===== config.mk =====
export PLATFORM = asap7
export DESIGN_NAME = qoa_quantizer
export DESIGN_NICKNAME = d
export VERILOG_FILES = /design/src/rtl/qoa_quantizer.sv
export SDC_FILE = /design/constraint.sdc
export NUM_CORES = 1
export LEC_CHECK = 0
export BUFFER_PORTS_ARGS = -buffer_cell BUFx2_ASAP7_75t_R
export CELL_PAD_IN_SITES_DETAIL_PLACEMENT = 0
export CELL_PAD_IN_SITES_GLOBAL_PLACEMENT = 1
export CORE_UTILIZATION = 50
export CORNER = TC
export CTS_BUF_LIST = BUFx4_ASAP7_75t_R BUFx8_ASAP7_75t_R
export DETAILED_ROUTE_END_ITERATION = 10
export PLACE_DENSITY = 0.81
export REMOVE_ABC_BUFFERS = 1
export SYNTH_ARGS = -nofsm -noshare
export SYNTH_HDL_FRONTEND = slang
export SYNTH_SLANG_ARGS = --single-unit
export TNS_END_PERCENT = 20

===== constraint.sdc =====
# times in ps, capacitances in fF
create_clock -name clk -period 1400 [get_ports clk]
set_input_delay 280 -clock clk [delete_from_list [all_inputs] [get_ports clk]]
set_output_delay 280 -clock clk [all_outputs]
set_load 3 [all_outputs]

===== src/rtl/qoa_quantizer.sv =====
// rtl/qoa_quantizer.sv - two-stage QOA residual quantizer with valid/ready handshake
//
// Ports:
//   clk, rst            clock; asynchronous active-high reset
//   in_valid, in_ready  input handshake for one residual/scalefactor pair
//   residual [16:0]     signed residual (sample minus prediction)
//   sf_quant [3:0]      scalefactor index 0..15
//   out_valid, out_ready output handshake for one quantized result
//   qr [2:0]            quantized residual index 0..7
//   recon [15:0]        signed dequantized value   (QOA_QUANT_RECON_EN only)
//   error [16:0]        signed residual - recon    (QOA_QUANT_RECON_EN only)
//
// Build option: define QOA_QUANT_RECON_EN to add the recon/error outputs.
module qoa_quantizer (
    input  logic               clk,
    input  logic               rst,
    input  logic               in_valid,
    output logic               in_ready,
    input  logic signed [16:0] residual,
    input  logic        [3:0]  sf_quant,
    output logic               out_valid,
    input  logic               out_ready,
    output logic        [2:0]  qr
`ifdef QOA_QUANT_RECON_EN
    ,
    output logic signed [15:0] recon,
    output logic signed [16:0] error
`endif
);

    // Fixed-point reciprocal of each scalefactor, scaled by 2^16.
    function automatic logic [17:0] recip(input logic [3:0] s);
        case (s)
            4'd0:    recip = 18'd65536;
            4'd1:    recip = 18'd9363;
            4'd2:    recip = 18'd3121;
            4'd3:    recip = 18'd1457;
            4'd4:    recip = 18'd781;
            4'd5:    recip = 18'd475;
            4'd6:    recip = 18'd311;
            4'd7:    recip = 18'd216;
            4'd8:    recip = 18'd156;
            4'd9:    recip = 18'd117;
            4'd10:   recip = 18'd90;
            4'd11:   recip = 18'd71;
            4'd12:   recip = 18'd57;
            4'd13:   recip = 18'd47;
            4'd14:   recip = 18'd39;
            default: recip = 18'd32;
        endcase
    endfunction

    // The whole pipeline moves together; a held result blocks everything.
    logic advance;
    assign advance  = ~out_valid_q | out_ready;
    assign in_ready = advance;

    // Stage 1
    logic               s1_valid_q;
    logic signed [34:0] prod_d, prod_q;
    logic               res_neg_q, res_nz_q;

    assign prod_d = $signed({{18{residual[16]}}, residual}) * $signed({17'b0, recip(sf_quant)});

    // Stage 2
    logic               out_valid_q;
    logic        [2:0]  qr_d, qr_q;
    logic signed [34:0] rounded;
    logic signed [19:0] n_raw, n_corr, s_res, s_n;
    logic signed [4:0]  n_clamp;
    logic        [4:0]  q_idx;

    always_comb begin
        rounded = prod_q + 35'sd32768;
        n_raw   = 20'(rounded >>> 16);
        s_res   = res_neg_q ? -20'sd1 : (res_nz_q ? 20'sd1 : 20'sd0);
        s_n     = n_raw[19] ? -20'sd1 : ((n_raw != 20'sd0) ? 20'sd1 : 20'sd0);
        // Nudges n away from zero so a nonzero residual never quantizes to 0
        // and the result keeps the residual's sign.
        n_corr  = n_raw + s_res - s_n;
        if (n_corr > 20'sd8)
            n_clamp = 5'sd8;
        else if (n_corr < -20'sd8)
            n_clamp = -5'sd8;
        else
            n_clamp = n_corr[4:0];
        q_idx = n_clamp[4:0] + 5'd8;
        case (q_idx)
            5'd0, 5'd1, 5'd2:    qr_d = 3'd7;
            5'd3, 5'd4:          qr_d = 3'd5;
            5'd5, 5'd6:          qr_d = 3'd3;
            5'd7:                qr_d = 3'd1;
            5'd8, 5'd9:          qr_d = 3'd0;
            5'd10, 5'd11:        qr_d = 3'd2;
            5'd12, 5'd13:        qr_d = 3'd4;
            default:             qr_d = 3'd6;
        endcase
    end

`ifdef QOA_QUANT_RECON_EN
    logic        [3:0]  sf_q;
    logic signed [16:0] residual_q;
    logic signed [15:0] recon_d, recon_q;
    logic signed [16:0] error_d, error_q;
    logic        [63:0] dq_row;
    logic        [15:0] dq_mag;

    // Dequantization magnitudes packed {col3, col2, col1, col0}.
    always_comb begin
        case (sf_q)
            4'd0:    dq_row = {16'd7,     16'd5,    16'd3,    16'd1};
            4'd1:    dq_row = {16'd49,    16'd32,   16'd18,   16'd5};
            4'd2:    dq_row = {16'd147,   16'd95,   16'd53,   16'd16};
            4'd3:    dq_row = {16'd315,   16'd203,  16'd113,  16'd34};
            4'd4:    dq_row = {16'd588,   16'd378,  16'd210,  16'd63};
            4'd5:    dq_row = {16'd966,   16'd621,  16'd345,  16'd104};
            4'd6:    dq_row = {16'd1477,  16'd950,  16'd528,  16'd158};
            4'd7:    dq_row = {16'd2128,  16'd1368, 16'd760,  16'd228};
            4'd8:    dq_row = {16'd2947,  16'd1895, 16'd1053, 16'd316};
            4'd9:    dq_row = {16'd3934,  16'd2529, 16'd1405, 16'd422};
            4'd10:   dq_row = {16'd5117,  16'd3290, 16'd1828, 16'd548};
            4'd11:   dq_row = {16'd6496,  16'd4176, 16'd2320, 16'd696};
            4'd12:   dq_row = {16'd8099,  16'd5207, 16'd2893, 16'd868};
            4'd13:   dq_row = {16'd9933,  16'd6386, 16'd3548, 16'd1064};
            4'd14:   dq_row = {16'd12005, 16'd7718, 16'd4288, 16'd1286};
            default: dq_row = {16'd14336, 16'd9216, 16'd5120, 16'd1536};
        endcase
        case (qr_d[2:1])
            2'd0:    dq_mag = dq_row[15:0];
            2'd1:    dq_mag = dq_row[31:16];
            2'd2:    dq_mag = dq_row[47:32];
            default: dq_mag = dq_row[63:48];
        endcase
        recon_d = qr_d[0] ? -$signed(dq_mag) : $signed(dq_mag);
        // Signs of residual and recon always agree, so 17 bits cannot overflow.
        error_d = residual_q - {recon_d[15], recon_d};
    end

    always_ff @(posedge clk or posedge rst) begin
        if (rst) begin
            sf_q       <= '0;
            residual_q <= '0;
            recon_q    <= '0;
            error_q    <= '0;
        end else if (advance) begin
            if (in_valid) begin
                sf_q       <= sf_quant;
                residual_q <= residual;
            end
            if (s1_valid_q) begin
                recon_q <= recon_d;
                error_q <= error_d;
            end
        end
    end

    assign recon = recon_q;
    assign error = error_q;
`endif

    always_ff @(posedge clk or posedge rst) begin
        if (rst) begin
            s1_valid_q  <= 1'b0;
            prod_q      <= '0;
            res_neg_q   <= 1'b0;
            res_nz_q    <= 1'b0;
            out_valid_q <= 1'b0;
            qr_q        <= '0;
        end else if (advance) begin
            s1_valid_q  <= in_valid;
            out_valid_q <= s1_valid_q;
            if (in_valid) begin
                prod_q    <= prod_d;
                res_neg_q <= residual[16];
                res_nz_q  <= (residual != 17'sd0);
            end
            if (s1_valid_q)
                qr_q <= qr_d;
        end
    end

    assign out_valid = out_valid_q;
    assign qr        = qr_q;

endmodule


==> flow_metrics.py, run 1 <==
metrics = {
    "clocking": {
        "clock_latency_ps": 56,
        "cts-root-buf": "BUFx4",
        "path_clk_slew_ps": 28,
        "clockBufferDepth": 2,
        "clkSinkCount": 24,
        "cts_setup_buffers": 0,
        "numCtsBuffers": 3,
        "cts_resized": 0,
        "tritoncts": "done",
        "cts_max_level": 1,
        "cts_hold_repair.buffers": 0,
    },
    "critical_path": {
        "cp_max_fo": 25,
        "cp-end-kind": "flop",
        "critPathSlowestCell": "FAx1",
        "path_buf_inv": 7,
        "required_ps": 1439,
        "critical_path_arrival_ps": 1325,
        "path_class": "in2reg",
        "path_delay_family": "adder cells",
        "cp_common_cell": "FAx1",
        "slowest_delay_ps": 164,
        "cp-start-kind": "input port",
    },
    "final_layout": {
        "fillerInstances": 1745,
        "drive_gt1_frac": 0.3628,
        "final_cell_area_um2": 159.9,
        "nets": 1578,
        "n_antenna_cell": 0,
        "syn_to_final_growth_pct": 1.218,
    },
    "logic_synthesis": {
        "syn-cell-area_um2": 158.0,
        "async_flop_share": 1.000,
        "ys_ff_latch": 24,
        "synth_warnings": 1,
        "avgSynthCellArea_um2": 0.1105,
        "postSynthCellCount": 1430,
        "synth_area_leaders": "FAx1, XNOR2x2, AND2x2",
        "synth_top_area_frac": 0.1783,
        "synth.distinct_cells": 45,
        "synth_top_cell_by_area": "FAx1",
        "synthFlopType": "DFFASRHQNx1",
        "yosysSeqAreaShare": 0.05760,
    },
    "power": {
        "power_density_mw_per_mm2": 5323,
        "irDropWorstVdd_mv": 2.507,
        "leakage_nw": 118.9,
    },
    "drt": {
        "route.detailed.drc": 0,
        "post_drt_wl_per_cell_um": 2.139,
        "drt_iter0_drc": 314,
        "final_antenna_net_count": 0,
        "num_vias": 11530,
        "wirelength_um": 3302,
        "vias_per_cell": 7.468,
        "drtPass1Iterations": 4,
    },
    "outcome": {
        "status": "finished clean",
    },
    "grt": {
        "grt_pass1_wl_um": 5380,
        "grt_pass1_vias": 11010,
        "m3_usage": 0.2357,
        "top_usage_layer": "M2",
        "grt_max_degree": 26,
        "groute.layer.m2.usage": 0.2401,
        "use_m4": 0.009944,
        "track_usage": 0.1041,
        "grt_overflow": 0,
    },
    "die": {
        "die_w_um": 19.77,
        "io_pins": 30,
        "die_y_um": 19.77,
        "fp.dieArea_um2": 391.0,
        "core_um2": 310.8,
        "start_util": 0.5082,
        "row_count": 65,
    },
    "sta": {
        "tightest_slew_ps": 222.0,
        "timing.final.crit_share": 0.9188,
        "finalHoldViolCount": 0,
        "slew_viol_final": 0,
        "grt_setup_unrepaired": "no",
        "tns_ps": 0,
        "setup_viol": 0,
        "slew_headroom": 0.3062,
        "fmax_mhz": 777.5,
        "skew_ps": 4.348,
        "period_minus_slack_ps": 1286,
    },
    "flow_run": {
        "maxCapViolCount": 0,
    },
    "min_path": {
        "min_path_type": "reg2reg",
    },
    "placed_design": {
        "hpwl_um": 2704,
        "portBuffers": 29,
        "gp_congestion": 0.5794,
        "placed_cell_area_um2": 159.5,
    },
}
==> cell usage in the layout (no fill, tap or decap), types with 16 or more instances in the layout <==
| cell type | n |
|---|---|
| INVx1 | 227 |
| AND2x2 | 164 |
| FAx1 | 138 |
| XNOR2x2 | 106 |
| AND3x1 | 88 |
| NAND2x1 | 83 |
| AO21x1 | 70 |
| NOR2x1 | 56 |
| XOR2x2 | 50 |
| OA21x2 | 46 |
| OR3x1 | 36 |
| OR2x2 | 35 |
| OA211x2 | 32 |
| BUFx2 | 29 |
| OR4x1 | 27 |
| DFFASRHQNx1 | 24 |
| TIEHIx1 | 24 |
| MAJx2 | 22 |
| OAI21x1 | 22 |
| AOI21x1 | 20 |
| AO32x1 | 16 |
==> flip-flops by register name (all words and copies together) (netlist names) <==
register and flops:
res_nz_q 1, qr 3, prod_q 18, s1_valid_q 1, out_valid 1
==> power by group <==
part | switching, mW | internal, mW
registers | 0.0143 | 0.0310
logic | 0.397 | 0.398
clock network | 0.00633 | 0.00421
total | 0.418 | 0.433
==> logic make-up after synthesis <==
logic type | count (synthesis) | synth area share
adder cells (fa/ha/maj) | 160 | 0.1966
XOR/XNOR | 157 | 0.1595
buffers and inverters | 313 | 0.1044
other | 1 | 0.0002769
AND/OR/NAND/NOR | 530 | 0.3055
flip-flops | 24 | 0.05760
AO/OA/AOI/OAI | 245 | 0.1761
==> through the flow <==
step | hold slack, ps | power [mW] | worst slack, ps | instances | util
6_report | 57.42 | 0.8511 | 113.7 | 1544 | 0.5144
5_1_grt | 61.13 | 0.8909 | 71.47 | 1544 | 0.5144
4_1_cts | 58.28 | 0.8533 | 119.1 | 1544 | 0.5144
3_5_place_dp | 59.40 | 0.8422 | 58.43 | 1540 | 0.5131
3_3_place_gp | 58.34 | 0.8372 | 80.10 | 1540 | 0.5131
2_1_floorplan | 56.03 | 0.7682 | 194.7 | 1368 | -
==> final timing paths <==
check	startpoint	end	slack (ps)	cells after the start
min in group asynchronous	rst	qr[1]	266	2
min reg2reg	qr[0]	qr[0]	57	1
min	qr[0]	qr[0]	57	1
max	sf_quant[3]	prod_q[31]	114	27
max in group asynchronous	rst	prod_q[15]	1095	2
max reg2reg	prod_q[18]	qr[2]	489	18
==> synthesized netlist by cell type (all sizes together), types with 13 or more instances <==
| cell type | count |
|---|---|
| AND2 | 164 |
| AND3 | 89 |
| AND4 | 13 |
| AO21 | 70 |
| AO32 | 16 |
| AOI21 | 20 |
| BUF | 85 |
| DFFASRHQN | 24 |
| FA | 138 |
| INV | 228 |
| MAJ | 22 |
| NAND2 | 83 |
| NOR2 | 57 |
| OA21 | 46 |
| OA211 | 32 |
| OAI21 | 22 |
| OR2 | 35 |
| OR3 | 36 |
| OR4 | 27 |
| XNOR2 | 107 |
| XOR2 | 50 |
==> final cells by class <==
class / count / area (um2) / share of cell area
sequential: 24 / 9.098 / 0.05690
clock buffer: 3 / 0.3062 / 0.001915
inverter: 228 / 9.987 / 0.06247
timing repair buffer: 42 / 3.251 / 0.02034
tap: 130 / 3.791 / 0.02371
multi-input combinational: 1092 / 132.3 / 0.8277
clock inverter: 1 / 0.07290 / 0.0004560
tie: 24 / 1.050 / 0.006566
==> routing by layer <==
layer / share of wire / vias up / wire length (um)
M1: - / 4292 / -
M2: 0.36 / 6597 / 1201
M3: 0.54 / 579 / 1791
M4: 0.074 / 62 / 245
M5: 0.019 / 0 / 63
M6: 0 / 0 / 0
M7: 0 / - / 0
Note: power is estimated with default switching activity, not from simulation.
==> run 2: changes to the inputs <==
--- a/config.mk
+++ b/config.mk
@@ -8,12 +8,11 @@
 export BUFFER_PORTS_ARGS = -buffer_cell BUFx2_ASAP7_75t_R
 export CELL_PAD_IN_SITES_DETAIL_PLACEMENT = 0
 export CELL_PAD_IN_SITES_GLOBAL_PLACEMENT = 1
-export CORE_UTILIZATION = 50
+export CORE_UTILIZATION = 45
 export CORNER = TC
 export CTS_BUF_LIST = BUFx4_ASAP7_75t_R BUFx8_ASAP7_75t_R
 export DETAILED_ROUTE_END_ITERATION = 10
-export PLACE_DENSITY = 0.81
-export REMOVE_ABC_BUFFERS = 1
+export PLACE_DENSITY = 0.87
 export SYNTH_ARGS = -nofsm -noshare
 export SYNTH_HDL_FRONTEND = slang
 export SYNTH_SLANG_ARGS = --single-unit
==> flow_metrics.py, run 2 (synthesis results as in run 1) <==
metrics = {
    "placed_design": {
        "gp_congestion": 0.6082,
        "placed_cell_area_um2": 159.7,
        "hpwl_um": 2658,
        "portBuffers": 29,
    },
    "sta": {
        "tightest_slew_ps": 229.4,
        "slew_viol_final": 0,
        "fmax_mhz": 778.8,
        "whs_ps": 57.23,
        "timing.final.crit_share": 0.9172,
        "slew_headroom": 0.2831,
        "grt_setup_unrepaired": "no",
        "tns_ps": 0,
        "period_minus_slack_ps": 1284,
        "finalHoldViolCount": 0,
        "skew_ps": 3.734,
        "setup_viol": 0,
    },
    "outcome": {
        "status": "finished clean",
    },
    "final_layout": {
        "fillerInstances": 1861,
        "ff_latch_area_um2": 9.098,
        "n_antenna_cell": 0,
        "regMostFlops": "prod_q",
        "final_cell_area_um2": 160.0,
        "nets": 1577,
        "largest_reg_flops": 18,
        "syn_to_final_growth_pct": 1.310,
        "final_common_cell": "INVx1",
        "drive_gt1_frac": 0.3623,
        "multiInputGateArea_um2": 132.3,
        "layout_common_cells": "INVx1, AND2x2, FAx1, XNOR2x2, AND3x1",
    },
    "min_path": {
        "min_from": "qr[0]",
        "min_delay_path_depth": 1,
        "whs_endpoint": "qr[0]",
        "min_path_type": "reg2reg",
    },
    "clocking": {
        "clockBufferDepth": 2,
        "cts_hold_repair.buffers": 0,
        "cts_resized": 0,
        "cts-root-buf": "BUFx4",
        "clock_latency_ps": 55,
        "cts_setup_buffers": 0,
        "path_clk_slew_ps": 27,
        "numCtsBuffers": 3,
        "tritoncts": "done",
        "cts_max_level": 1,
        "clkSinkCount": 24,
    },
    "power": {
        "leakage_nw": 118.7,
        "irDropWorstVdd_mv": 2.604,
        "power_density_mw_per_mm2": 5280,
    },
    "critical_path": {
        "rr_startpoint": "prod_q[18]",
        "critical_path_arrival_ps": 1324,
        "cp-end-kind": "flop",
        "slowest_delay_ps": 121,
        "cp-start-kind": "input port",
        "rr_worst_depth": 18,
        "cp_common_cell": "FAx1",
        "path_class": "in2reg",
        "required_ps": 1440,
        "worstReg2RegEnd": "qr[2]",
        "cp_max_fo": 19,
        "critPathSlowestCell": "FAx1",
        "regToRegSetupSlack_ps": 488,
    },
    "die": {
        "die_w_um": 20.74,
        "die_y_um": 20.74,
        "io_pins": 30,
        "fp.dieArea_um2": 429.9,
        "row_count": 69,
        "core_um2": 348.1,
        "start_util": 0.4538,
    },
    "grt": {
        "track_usage": 0.09122,
        "grt_pass1_vias": 10880,
        "grt_pass1_wl_um": 5286,
        "grt_overflow": 0,
        "grt_max_degree": 29,
    },
    "drt": {
        "final_antenna_net_count": 0,
        "drt_iter0_drc": 285,
        "wirelength_um": 3224,
        "drtPass1Iterations": 4,
        "vias_per_cell": 7.540,
        "num_vias": 11700,
        "post_drt_wl_per_cell_um": 2.079,
        "route.detailed.drc": 0,
    },
    "flow_run": {
        "maxCapViolCount": 0,
    },
}
[run 2: cell types whose count changed in the layout (fill, tap and decap cells not counted)]
cell   previous run  this run
BUFx3            13        12
[run 2: routing by layer]
layer	vias to the layer above	wire length (um)	share of wire	GRT usage
M3	734	1740	0.54	0.2038
M5	0	39	0.012	0.01006
M4	42	335	0.10	0.01561
M7	-	0	0	0
M1	4288	-	-	-
M2	6631	1108	0.34	0.2083
M6	0	0	0	0
[run 2: cell type report]
type	count	area share
repair buffers	41	0.01977
well taps	138	0.02515
clock inverters	1	0.0004555
flip-flops and latches	24	0.05685
tie cells	24	0.006560
clock buffers	3	0.001913
multi-input cells	1092	0.8269
inverters	228	0.06241
[run 2: how the worst max path moves through the flow]
| stage | depth (start not counted) | slack, ps | end | from |
|---|---|---|---|---|
| after floorplan | 27 | 199 | prod_q[24] | sf_quant[3] |
| after global placement | 27 | 100 | prod_q[30] | sf_quant[1] |
| after detailed placement | 27 | 59 | prod_q[30] | sf_quant[1] |
| after CTS | 27 | 121 | prod_q[30] | sf_quant[1] |
| after global routing | 27 | 65 | prod_q[30] | sf_quant[1] |
| final | 27 | 116 | prod_q[30] | sf_quant[1] |
[run 2: stage by stage]
step,utilization,power (mW),setup slack (ps),std cells
5_1_grt,0.4597,0.8853,64.62,1551
2_1_floorplan,-,0.7821,199.3,1453
3_3_place_gp,0.4587,0.8303,99.55,1547
6_report,0.4597,0.8449,115.9,1551
4_1_cts,0.4597,0.8480,121.2,1551
3_5_place_dp,0.4587,0.8368,59.45,1547
[run 2: power breakdown]
group,internal (mW),leakage [nW],switching (mW),total (mW)
Combinational,0.398,114,0.391,0.789
Sequential,0.0310,4.35,0.0140,0.0449
Clock,0.00421,0.435,0.00641,0.0106
[run 2: critical path, delay by kind of cell]
family	cells	cell delay, ps
xor gates and xnor gates	1	28
and+or+nand+nor	3	114
buffers and inverters	6	168
adders and majority gates	6	447
AOI/OAI and AO/OA	11	275
==> run 3: changes to the inputs <==
--- a/config.mk
+++ b/config.mk
@@ -8,11 +8,10 @@
 export BUFFER_PORTS_ARGS = -buffer_cell BUFx2_ASAP7_75t_R
 export CELL_PAD_IN_SITES_DETAIL_PLACEMENT = 0
 export CELL_PAD_IN_SITES_GLOBAL_PLACEMENT = 1
-export CORE_UTILIZATION = 45
+export CORE_UTILIZATION = 50
 export CORNER = TC
-export CTS_BUF_LIST = BUFx4_ASAP7_75t_R BUFx8_ASAP7_75t_R
 export DETAILED_ROUTE_END_ITERATION = 10
-export PLACE_DENSITY = 0.87
+export PLACE_DENSITY = 0.94
 export SYNTH_ARGS = -nofsm -noshare
 export SYNTH_HDL_FRONTEND = slang
 export SYNTH_SLANG_ARGS = --single-unit
==> flow_metrics.py, run 3 (synthesis results as in run 1) <==
metrics = {
    "sta": {
        "slew_headroom": 0.2860,
        "grt_setup_unrepaired": "no",
        "tns_ps": 0,
        "setup_viol": 0,
        "whs_ps": 58.60,
        "tightest_slew_ps": 228.5,
        "slew_viol_final": 0,
        "skew_ps": 3.312,
        "period_minus_slack_ps": 1263,
        "finalHoldViolCount": 0,
        "fmax_mhz": 791.8,
        "timing.final.crit_share": 0.9021,
    },
    "final_layout": {
        "fillerInstances": 1696,
        "syn_to_final_growth_pct": 1.107,
        "drive_gt1_frac": 0.3619,
        "final_common_cell": "INVx1",
        "largest_reg_flops": 18,
        "n_antenna_cell": 0,
        "nets": 1576,
        "postLayoutCoreUtil": 0.5138,
        "layout_common_cells": "INVx1, AND2x2, FAx1, XNOR2x2, AND3x1",
        "regMostFlops": "prod_q",
    },
    "grt": {
        "grt_pass1_vias": 11000,
        "grt_overflow": 0,
        "track_usage": 0.09790,
        "grt_max_degree": 26,
        "grt_pass1_wl_um": 5156,
    },
    "critical_path": {
        "path_class": "in2reg",
        "cp-end-kind": "flop",
        "path_delay_family": "adder cells",
        "required_ps": 1440,
        "cp_common_cell": "FAx1",
        "cp_max_fo": 20,
        "cp-start-kind": "input port",
        "rr_startpoint": "prod_q[18]",
        "slowest_delay_ps": 170,
        "path_buf_inv": 7,
        "critPathSlowestCell": "FAx1",
        "crit_start": "sf_quant[0]",
        "critical_path_arrival_ps": 1303,
    },
    "power": {
        "leakage_nw": 118.6,
        "irDropWorstVdd_mv": 2.966,
        "power_density_mw_per_mm2": 5296,
    },
    "die": {
        "fp.dieArea_um2": 391.0,
        "row_count": 65,
        "start_util": 0.5082,
        "die_w_um": 19.77,
        "die_y_um": 19.77,
        "core_um2": 310.8,
        "io_pins": 30,
    },
    "drt": {
        "post_drt_wl_per_cell_um": 2.003,
        "m4_length_um": 329,
        "num_vias": 11660,
        "wl_m2_um": 1048,
        "wl_m3_um": 1655,
        "drtPass1Iterations": 4,
        "wirelength_um": 3089,
        "route.detailed.drc": 0,
        "final_antenna_net_count": 0,
        "drt_iter0_drc": 304,
        "vias_per_cell": 7.560,
    },
    "min_path": {
        "min_path_type": "reg2reg",
        "min_from": "qr[0]",
    },
    "clocking": {
        "clock_latency_ps": 55,
        "cts_resized": 0,
        "clockBufferDepth": 2,
        "clkSinkCount": 24,
        "cts-root-buf": "BUFx4",
        "cts_hold_repair.buffers": 0,
        "tritoncts": "done",
        "cts_setup_buffers": 0,
        "numCtsBuffers": 3,
        "path_clk_slew_ps": 29,
        "cts_max_level": 1,
    },
    "placed_design": {
        "gp_congestion": 0.5901,
        "portBuffers": 29,
        "hpwl_um": 2560,
    },
    "flow_run": {
        "maxCapViolCount": 0,
    },
    "outcome": {
        "status": "finished clean",
    },
}
-- run 3: changes by cell type in the layout (fill, tap and decap cells not counted), sizes merged --
cell and delta:
BUF -1
-- run 3: where the power goes --
part           total, mW  internal (mW)  switching [mW]  leakage (nW)
logic              0.790          0.398           0.392           114
registers         0.0452         0.0310          0.0142          4.35
clock network     0.0107        0.00421         0.00648         0.435
total              0.846          0.433           0.413           119
-- run 3: final timing paths --
path	cells after the start	end	slack, ps
worst max-delay path	27	prod_q[31]	137
worst min-delay path	1	qr[0]	59
worst max register to register	18	qr[2]	490
worst min register to register	1	qr[0]	59
max in group asynchronous	2	prod_q[18]	1095
min in group asynchronous	2	qr[1]	267
-- run 3: per-stage QoR --
stage                     power [mW]  cell area (um2)  cells  worst slack (ps)
after floorplan               0.7821            159.0   1453             199.3
after global placement        0.8287            159.3   1538             99.27
after detailed placement      0.8369            159.3   1538             81.75
after CTS                     0.8479            159.7   1542             144.3
after global routing          0.8842            159.7   1542             94.73
final                         0.8459            159.7   1542             137.0
-- run 3: per-layer routing --
metal  vias to the layer above  share of wire  GRT usage
M3                         753           0.54     0.2187
M1                        4289              -          -
M4                          54           0.11    0.01426
M7                           -              0          0
M6                           0              0          0
M5                           0          0.018    0.01259
M2                        6562           0.34     0.2243
-- run 3: final cells by class --
type | count | area [um2] | share of cell area
multi-input cells | 1092 | 132.3 | 0.8286
inverters | 228 | 9.987 | 0.06253
flip-flops and latches | 24 | 9.098 | 0.05697
well taps | 130 | 3.791 | 0.02374
repair buffers | 40 | 3.076 | 0.01926
tie cells | 24 | 1.050 | 0.006573
clock buffers | 3 | 0.3062 | 0.001917
clock inverters | 1 | 0.07290 | 0.0004565
-- run 3: worst reg2reg max path, stage delays in order (launching register included) --
cell	delay, ps
DFFASRHQNx1	88
OR5x1	69
OR5x1	90
OR4x1	58
OAI21x1	31
FAx1	128
OA211x2	78
OR4x1	43
AND2x2	24
OA21x2	25
XNOR2x1	21
OR5x1	44
OR5x1	48
OR4x1	43
NOR3x1	21
OA21x2	30
NAND2x1	9
OA211x2	35
AO21x1	23
